## src/rtl/serial_word_feeder_if.sv

```systemverilog
// Handshake and serial-stream bundle for serial_word_feeder.
// The upstream word source uses the master modport; the feeder uses slave.
interface serial_word_feeder_if #(
    parameter int WIDTH = 8,
    parameter int IDXW  = $clog2(WIDTH)
);
    logic [WIDTH-1:0] load_data;
    logic             load_valid;
    logic             load_ready;
    logic             ser_out;
    logic             ser_valid;
    logic [IDXW-1:0]  bit_index;
    logic             word_done;
    logic             busy;

    modport master (
        output load_data,
        output load_valid,
        input  load_ready,
        input  ser_out,
        input  ser_valid,
        input  bit_index,
        input  word_done,
        input  busy
    );

    modport slave (
        input  load_data,
        input  load_valid,
        output load_ready,
        output ser_out,
        output ser_valid,
        output bit_index,
        output word_done,
        output busy
    );
endinterface

```

## src/rtl/serial_word_feeder.sv

```systemverilog
// Parallel-to-serial feeder for the 11011 sequence detector.
// Words arrive over valid/ready and leave MSB first, one bit per clock.
// A one-entry holding register keeps the bit stream gap-free across
// word boundaries; a word offered in the last-bit cycle with the hold
// empty bypasses straight into the shift register.
module serial_word_feeder #(
    parameter int WIDTH = 8,
    parameter int IDXW  = $clog2(WIDTH)
) (
    input  logic                input_pulse,
    input  logic                clear,
    serial_word_feeder_if.slave bus
);

    typedef enum logic [0:0] {
        ST_IDLE  = 1'b0,
        ST_SHIFT = 1'b1
    } state_t;

    localparam logic [IDXW-1:0] LAST_IDX = IDXW'(WIDTH - 1);
    localparam logic [IDXW-1:0] IDX_ZERO = IDXW'(0);
    localparam logic [IDXW-1:0] IDX_ONE  = IDXW'(1);

    // Architectural state
    state_t           state_r;
    logic [WIDTH-1:0] sreg_r;
    logic [WIDTH-1:0] hold_r;
    logic             hold_full_r;
    logic [IDXW-1:0]  idx_r;

    // Registered outputs, loaded from the next-state values
    logic             ser_out_r;
    logic             ser_valid_r;
    logic             word_done_r;
    logic             busy_r;

    // Next-state values
    state_t           nxt_state_s;
    logic [WIDTH-1:0] nxt_sreg_s;
    logic [WIDTH-1:0] nxt_hold_s;
    logic             nxt_hold_full_s;
    logic [IDXW-1:0]  nxt_idx_s;

    logic             load_ready_s;
    logic             accept_s;

    // Ready must fall with clear so nothing is taken while in reset.
    assign load_ready_s   = clear && !hold_full_r;
    assign accept_s       = bus.load_valid && load_ready_s;

    assign bus.load_ready = load_ready_s;
    assign bus.ser_out    = ser_out_r;
    assign bus.ser_valid  = ser_valid_r;
    assign bus.bit_index  = idx_r;
    assign bus.word_done  = word_done_r;
    assign bus.busy       = busy_r;

    // Next-state logic: shift, refill from hold, bypass, or go idle.
    always_comb begin
        nxt_state_s     = state_r;
        nxt_sreg_s      = sreg_r;
        nxt_hold_s      = hold_r;
        nxt_hold_full_s = hold_full_r;
        nxt_idx_s       = idx_r;
        case (state_r)
            ST_IDLE: begin
                if (accept_s) begin
                    nxt_sreg_s  = bus.load_data;
                    nxt_idx_s   = IDX_ZERO;
                    nxt_state_s = ST_SHIFT;
                end else begin
                    nxt_state_s = ST_IDLE;
                end
            end
            ST_SHIFT: begin
                if (idx_r != LAST_IDX) begin
                    nxt_sreg_s = {sreg_r[WIDTH-2:0], 1'b0};
                    nxt_idx_s  = idx_r + IDX_ONE;
                    if (accept_s) begin
                        nxt_hold_s      = bus.load_data;
                        nxt_hold_full_s = 1'b1;
                    end else begin
                        nxt_hold_full_s = hold_full_r;
                    end
                end else if (hold_full_r) begin
                    // Buffered word goes next; load_ready is low so
                    // nothing new can be accepted this cycle.
                    nxt_sreg_s      = hold_r;
                    nxt_hold_full_s = 1'b0;
                    nxt_idx_s       = IDX_ZERO;
                end else if (accept_s) begin
                    nxt_sreg_s = bus.load_data;
                    nxt_idx_s  = IDX_ZERO;
                end else begin
                    // Clearing sreg keeps ser_out at zero while idle.
                    nxt_sreg_s  = {WIDTH{1'b0}};
                    nxt_idx_s   = IDX_ZERO;
                    nxt_state_s = ST_IDLE;
                end
            end
            default: begin
                nxt_sreg_s      = {WIDTH{1'b0}};
                nxt_hold_full_s = 1'b0;
                nxt_idx_s       = IDX_ZERO;
                nxt_state_s     = ST_IDLE;
            end
        endcase
    end

    // State and output registers; clear discards any partial and held word.
    always_ff @(posedge input_pulse or negedge clear) begin
        if (!clear) begin
            state_r     <= ST_IDLE;
            sreg_r      <= {WIDTH{1'b0}};
            hold_r      <= {WIDTH{1'b0}};
            hold_full_r <= 1'b0;
            idx_r       <= IDX_ZERO;
            ser_out_r   <= 1'b0;
            ser_valid_r <= 1'b0;
            word_done_r <= 1'b0;
            busy_r      <= 1'b0;
        end else begin
            state_r     <= nxt_state_s;
            sreg_r      <= nxt_sreg_s;
            hold_r      <= nxt_hold_s;
            hold_full_r <= nxt_hold_full_s;
            idx_r       <= nxt_idx_s;
            ser_out_r   <= (nxt_state_s == ST_SHIFT) ? nxt_sreg_s[WIDTH-1] : 1'b0;
            ser_valid_r <= (nxt_state_s == ST_SHIFT);
            word_done_r <= (nxt_state_s == ST_SHIFT) && (nxt_idx_s == LAST_IDX);
            busy_r      <= (nxt_state_s == ST_SHIFT) || nxt_hold_full_s;
        end
    end

endmodule
```

## src/flat_wrapper.sv

```systemverilog
// flat-port wrapper written by rule: the top's interface ports become plain ports
module serial_word_feeder_flat 
#(
    parameter int WIDTH = 8,
    parameter int IDXW  = $clog2(WIDTH)
)
  (input_pulse, clear, bus_load_data, bus_load_valid, bus_load_ready, bus_ser_out, bus_ser_valid, bus_bit_index, bus_word_done, bus_busy);
  serial_word_feeder_if #(.WIDTH(WIDTH), .IDXW(IDXW)) bus_i ();
  input  logic input_pulse;
  input  logic clear;
  input wire logic [$bits(bus_i.load_data)-1:0] bus_load_data;
  input wire logic [$bits(bus_i.load_valid)-1:0] bus_load_valid;
  output wire logic [$bits(bus_i.load_ready)-1:0] bus_load_ready;
  output wire logic [$bits(bus_i.ser_out)-1:0] bus_ser_out;
  output wire logic [$bits(bus_i.ser_valid)-1:0] bus_ser_valid;
  output wire logic [$bits(bus_i.bit_index)-1:0] bus_bit_index;
  output wire logic [$bits(bus_i.word_done)-1:0] bus_word_done;
  output wire logic [$bits(bus_i.busy)-1:0] bus_busy;
  assign bus_i.load_data = bus_load_data;
  assign bus_i.load_valid = bus_load_valid;
  assign bus_load_ready = bus_i.load_ready;
  assign bus_ser_out = bus_i.ser_out;
  assign bus_ser_valid = bus_i.ser_valid;
  assign bus_bit_index = bus_i.bit_index;
  assign bus_word_done = bus_i.word_done;
  assign bus_busy = bus_i.busy;
  serial_word_feeder #(.WIDTH(WIDTH), .IDXW(IDXW)) u_core (.input_pulse(input_pulse), .clear(clear), .bus(bus_i));
endmodule
```

## config.mk

```make
export PLATFORM = ihp-sg13g2
export DESIGN_NAME = serial_word_feeder_flat
export DESIGN_NICKNAME = d
export VERILOG_FILES = /design/src/rtl/serial_word_feeder_if.sv /design/src/rtl/serial_word_feeder.sv /design/src/flat_wrapper.sv
export SDC_FILE = /design/constraint.sdc
export NUM_CORES = 1
export LEC_CHECK = 0
export BUFFER_PORTS_ARGS = -buffer_cell sg13g2_buf_4
export CORE_AREA = 22 22 85 88
export DETAILED_ROUTE_END_ITERATION = 8
export DIE_AREA = 0 0 107 110
export PLACE_DENSITY = 0.78
export SLEW_MARGIN = 20
export SYNTH_ARGS = -nofsm -noshare
export SYNTH_HDL_FRONTEND = slang
export SYNTH_SLANG_ARGS = --single-unit
```

## constraint.sdc

```tcl
create_clock -name input_pulse -period 1.4 [get_ports input_pulse]
set_input_delay 0.14 -clock input_pulse [delete_from_list [all_inputs] [get_ports input_pulse]]
set_output_delay 0.14 -clock input_pulse [all_outputs]
set_load 0.03 [all_outputs]
```

# --- Word level (Yosys, flattened, before mapping) ---
# Cells that the tools add are included.
classes:
  add_sub_neg: 1
  multipliers: 0
  n_div: 0
  magnitude_cmp: 0
  eq_ne: 3
  shifts: 0
  muxes: 16
  n_bitwise: 1
  n_reduce_logical: 6
ops:
  columns: ["operator", "count"]
  rows:
  - ["8-bit 2-to-1 mux", 4]
  - ["8-bit case mux with 2 select lines", 1]
  - ["1-bit 2-to-1 mux", 7]
  - ["3-bit 2-to-1 mux", 2]
  - ["3-bit case mux with 2 select lines", 1]
  - ["3-bit by 1-bit adder with 3-bit output (second input constant)", 1]
  - ["3-bit equality test (second input constant)", 1]
  - ["1-bit logical AND", 3]
  - ["3-bit inequality test (second input constant)", 1]
  - ["3-bit AND reduction", 1]
  - ["2-bit by 1-bit inequality test with 1-bit output (second input constant)", 1]
  - ["1-bit case mux with 2 select lines", 1]
  - ["1-bit logical NOT", 1]
  - ["1-bit logical OR", 1]
  - ["1-bit inverter", 1]
totals:
  regBits: 24
  latchBits: 0
  mem_bits_rw: 0
  romBits: 0
  word_cells: 36
  n_memories: 0

# --- Depth between registers and ports, before layout ---
# Gate-level depths: netlist of the first run.
depth:
  ltp_word: 8
  depth_mapped: 5
  depth_no_buf: 3

==> results.txt, run 1 <==
run status: finished, final reports clean
DIE WIDTH: 107 um
std cell rows: 17
maximum fanout along the worst path: 8
Routability Congestion: 0.498
detailed-route via count: 929
unrepaired setup endpoints after global routing: false
mux cell area share after synthesis: 6.88%
Initial Util: 52.2%
drt via density: 6.50
GRT Total Usage: 4.59%
share of layout cells above drive strength 1: 16.8%
Worst-Margin Slew: 368 ps
Core Region: 4040 um^2
CTS clk-pin slew, worst paths: 70 ps
commonest non-fill, non-tap cell in the layout: dfrbpq_1
Post-DP HPWL: 2.77 mm
Fin Setup TNS: 0 ps
worst path cell trace: inv_1 > buf_1 > nor3_2 > mux2_1
Top FF cell, synth: dfrbpq_1
clock share of power: 7.6%
part of the power in combinational logic: 36.2%
Slew Limit Fails: 0
die area: 11,800 um^2
CP top delay family: simple AND/OR/NAND/NOR gates
final hold vios: 0
CTS Sinks: 23
largest net degree at the start of global routing: 9
DR pass1 iterations: 4
DRC Markers: 0
n_taps: 0
worst min path class: in -> reg
Worst-Skew Late Latency: 200 ps
clock buffer depth: 2
Simple-Gate Fraction of Synth Area: 22.9%
max-fanout violation count: 0
Worst setup SP type: flop
commonest non-fill, non-tap cells in the layout: 23 x dfrbpq_1, 18 x buf_4, 15 x buf_1
post-synthesis cell type count: 22
area delta synth->final: 15.4%
CTS Buf Count: 5
post-synthesis sequential area ratio: 53.4%
Lkg Pwr: 0.115 uW
per-cell routed wire length: 24.4 um
fmax: 842 MHz
Hold Buf Count CTS: 0
placed cell count: 137
element type at the critical path end: flop
Tmin final: 1190 ps
number of synthesis warnings: 1
post-CTS setup buffers: 0
H-tree depth: 2
max_cap viols: 0
sequential power share: 56.2%
internal power: 1870 uW
period utilization: 84.8%
CP max stage delay: 330 ps
clock root cell: buf_2
Mean Syn Cell Area: 18.3 um^2
WS Path Type: reg -> reg
maximum VDD drop: 6.60 mV
overall power: 2630 uW
CP bufs+invs: 2
pwr dens: 1080 nW/um^2
syn_nets: 126
initial antenna violation count: 0
final setup fails: 0
largest family of logic cells by synthesized area: simple AND/OR/NAND/NOR gates
Final Instance Count excl. Fillers: 143
slowest stage cell, crit path: nor3_2
Port Buffers: 18
die height: 110 um
final core occ: 60.2%
diode count: 0
synthesized area: 2110 um^2
Gate Count Post-Synth: 115
vias in the first global route: 1,013
remaining antenna violation count after routing: 0
# nets final: 155
total gr overflow: 0
first-pass GRT wire length: 5.92 mm
DRT Wirelength: 3.49 mm
Compound-Gate Fraction of Synth Area: 10.1%
CTS tree: built
Worst EP required: 1480 ps
IO Pins: 19
Final Skew: 9.04 ps
post-synthesis xor/xnor area fraction: 1.38%
Sw Share: 28.7%
DR iter-0 viols: 45
synthesized flop and latch total: 23
post_cts resized: 0
Critical Path AT: 1260 ps
Slew HR: 85.3%
switching pwr: 753 uW
==> state kept, by name (all words and copies together), names as in the netlist <==
signal                cells
u_core.hold_r             8
u_core.sreg_r             7
u_core.bus.bit_index      3
u_core.bus.busy           1
u_core.bus.ser_out        1
u_core.bus.word_done      1
u_core.hold_full_r        1
u_core.state_r            1
==> cells in the mapped netlist (all sizes together), types with 2 or more instances <==
cell    number  share of area (%)
dfrbpq      23                 53
nand3       13                5.6
buf         11                4.6
o21ai       11                4.7
nor2b        9                3.9
and3         8                4.8
mux2         8                6.9
nor3         8                3.8
a221oi       7                4.8
and2         3                1.3
inv          3               0.77
nand2        3                1.0
nor2         2               0.69
==> power groups by stage <==
stage               combinational, uW  clock, uW  sequential [uW]
floorplan                         617          0             1530
global placement                  930          0             1480
detailed placement                952          0             1500
CTS                               956        207             1480
global route                     1060        234             1500
finish                            950        200             1480
==> kinds of logic after synthesis <==
group                  Yosys count
AO/OA/AOI/OAI                   19
flip-flops                      23
buffers and inverters           14
XOR/XNOR                         2
multiplexers                     8
AND/OR/NAND/NOR                 49
==> worst paths after layout <==
check / start / end / slack, ps / cells after the start
setup / recovery: u_core.state_r / u_core.hold_r[2] / 210 / 4
hold / removal: bus_load_data[0] / u_core.hold_r[0] / 130 / 2
setup reg to reg: u_core.state_r / u_core.hold_r[2] / 210 / 4
hold reg to reg: u_core.sreg_r[6] / u_core.sreg_r[6] / 310 / 2
max in group asynchronous: clear / u_core.bus.word_done / 960 / 2
min in group asynchronous: clear / u_core.sreg_r[0] / 140 / 1
==> layer usage <==
metal | track usage, % | vias to the layer above | wire length, um
Metal1 | - | 487 | -
Metal5 | 0 | - | 0
Metal3 | 7.93 | 14 | 1670
Metal4 | 0 | 0 | 65
Metal2 | 10.7 | 428 | 1750
==> area by class of cell <==
type	instances	area, um^2
multi-input combinational	78	869
inverter	3	16.3
sequential	23	1130
clock buffer	5	45.4
timing repair buffer	33	370
clock inverter	1	5.44
fill	211	1610
==> metrics by stage <==
| stage | worst slack [ps] | cell area [um^2] | hold slack (ps) |
|---|---|---|---|
| 5_1_grt | 113 | 2430 | 111 |
| 2_1_floorplan | 340 | 2110 | 237 |
| 3_3_place_gp | 293 | 2380 | 285 |
| 3_5_place_dp | 225 | 2380 | 290 |
| 6_report | 212 | 2430 | 134 |
| 4_1_cts | 198 | 2430 | 129 |
(Power assumes the default switching activity.)
==> run 2, diff against run 1 <==
==> constraint.sdc (replaced) <==
create_clock -name input_pulse -period 1.2 [get_ports input_pulse]
set_input_delay 0.12 -clock input_pulse [delete_from_list [all_inputs] [get_ports input_pulse]]
set_output_delay 0.12 -clock input_pulse [all_outputs]
set_load 0.03 [all_outputs]
==> results.txt, run 2 (synthesis gave the netlist of run 1 again) <==
Worst-Margin Slew: 229 ps
DRC Markers: 0
Final Skew: 5.44 ps
maximum VDD drop: 10.7 mV
period utilization: 86.2%
WS Path Type: reg -> reg
Sw Share: 29.2%
max_cap viols: 0
Register-to-Register Setup Slack: 170 ps
n_taps: 0
CP bufs+invs: 2
Fin Setup TNS: 0 ps
CTS Sinks: 23
Port Buffers: 18
Metal2 wire length: 1.81 mm
std cell rows: 17
CP top delay family: buffers and inverters
vias in the first global route: 989
switching pwr: 904 uW
Worst-Skew Late Latency: 200 ps
CP max stage delay: 240 ps
overall power: 3100 uW
Post-DP HPWL: 2.86 mm
Worst setup SP type: flop
part of the power in combinational logic: 36.8%
drt via density: 6.52
DR pass1 iterations: 4
largest net degree at the start of global routing: 9
IO Pins: 19
CTS clk-pin slew, worst paths: 70 ps
fmax: 966 MHz
area delta synth->final: 16.3%
# nets final: 157
clock share of power: 7.9%
clock buffer depth: 2
CTS Buf Count: 5
DRT Wirelength: 3.63 mm
Core Region: 4040 um^2
Slew Limit Fails: 0
Worst EP required: 1290 ps
worst min path class: in -> async
placed cell count: 139
Hold Buf Count CTS: 0
detailed-route via count: 945
first-pass GRT wire length: 5.95 mm
element type at the critical path end: flop
commonest non-fill, non-tap cells in the layout: 23 x dfrbpq_1, 18 x buf_4, 15 x buf_1
pwr dens: 1260 nW/um^2
H-tree depth: 2
sequential power share: 55.3%
DIE WIDTH: 107 um
max reg flops: 8
DR iter-0 viols: 58
total gr overflow: 0
maximum fanout along the worst path: 8
Reg with most FFs: u_core.hold_r
WL Metal4: 81 um
die height: 110 um
clock root cell: buf_2
final hold vios: 0
worst path cell trace: nand3b_1 > buf_1 > buf_1 > o21ai_1 > and2_1
die area: 11,800 um^2
Tmin final: 1030 ps
unrepaired setup endpoints after global routing: false
post-CTS setup buffers: 0
internal power: 2200 uW
diode count: 0
Initial Util: 52.2%
CP dominant cell by count: buf_1
wire length on Metal3: 1.74 mm
initial antenna violation count: 0
slowest stage cell, crit path: dfrbpq_1
max-fanout violation count: 0
Routability Congestion: 0.500
per-cell routed wire length: 25.0 um
Lkg Pwr: 0.114 uW
Critical Path AT: 1130 ps
remaining antenna violation count after routing: 0
CTS tree: built
run status: finished, final reports clean
Final Instance Count excl. Fillers: 145
GRT Total Usage: 4.80%
final setup fails: 0
final core occ: 60.7%
post_cts resized: 0
Slew HR: 90.9%
commonest non-fill, non-tap cell in the layout: dfrbpq_1
share of layout cells above drive strength 1: 17.9%
## run 2: path summary, 6_finish.rpt
| kind | from | to | cells past startpoint |
|---|---|---|---|
| max | u_core.hold_full_r | u_core.hold_full_r | 5 |
| min | clear | u_core.hold_r[0] | 1 |
| max reg2reg | u_core.hold_full_r | u_core.hold_full_r | 5 |
| min reg2reg | u_core.sreg_r[1] | u_core.sreg_r[1] | 2 |
| max in group asynchronous | clear | u_core.bus.bit_index[1] | 3 |
| min in group input_pulse | bus_load_data[6] | u_core.hold_r[6] | 2 |
## run 2: cell type report
type | instances | area (um^2)
flip-flops and latches | 23 | 1130
repair buffers | 35 | 388
inverters | 3 | 16.3
fillers | 210 | 1590
clock inverters | 1 | 5.44
clock buffers | 5 | 45.4
multi-input cells | 78 | 869
## run 2: layer usage
| metal | GRT usage [%] | vias to the layer above | part of all wire [%] |
|---|---|---|---|
| Metal5 | 0 | - | 0 |
| Metal4 | 0 | 0 | 2.2 |
| Metal3 | 7.55 | 14 | 48 |
| Metal2 | 12.1 | 439 | 50 |
| Metal1 | - | 492 | - |
## run 2: power by group through the flow
stage / registers [uW] / logic (uW) / clock network, uW
2_1_floorplan: 1790 / 719 / 0
3_3_place_gp: 1720 / 1110 / 0
3_5_place_dp: 1740 / 1140 / 0
4_1_cts: 1710 / 1150 / 253
5_1_grt: 1740 / 1260 / 285
6_report: 1710 / 1140 / 245
## run 2: through the flow
stage	worst slack [ps]	hold slack, ps	area [um^2]
floorplan	140	217	2110
global placement	259	287	2400
detailed placement	209	293	2400
CTS	176	100	2450
global route	64.8	80.5	2450
finish	165	106	2450
## run 2: worst reg2reg max path, delay by kind of cell, from the launching register on
family,cells,stage delay [ps]
AO/OA/AOI/OAI,1,120
flip-flops,1,240
AND/OR/NAND/NOR,2,270
buffers and inverters,2,300
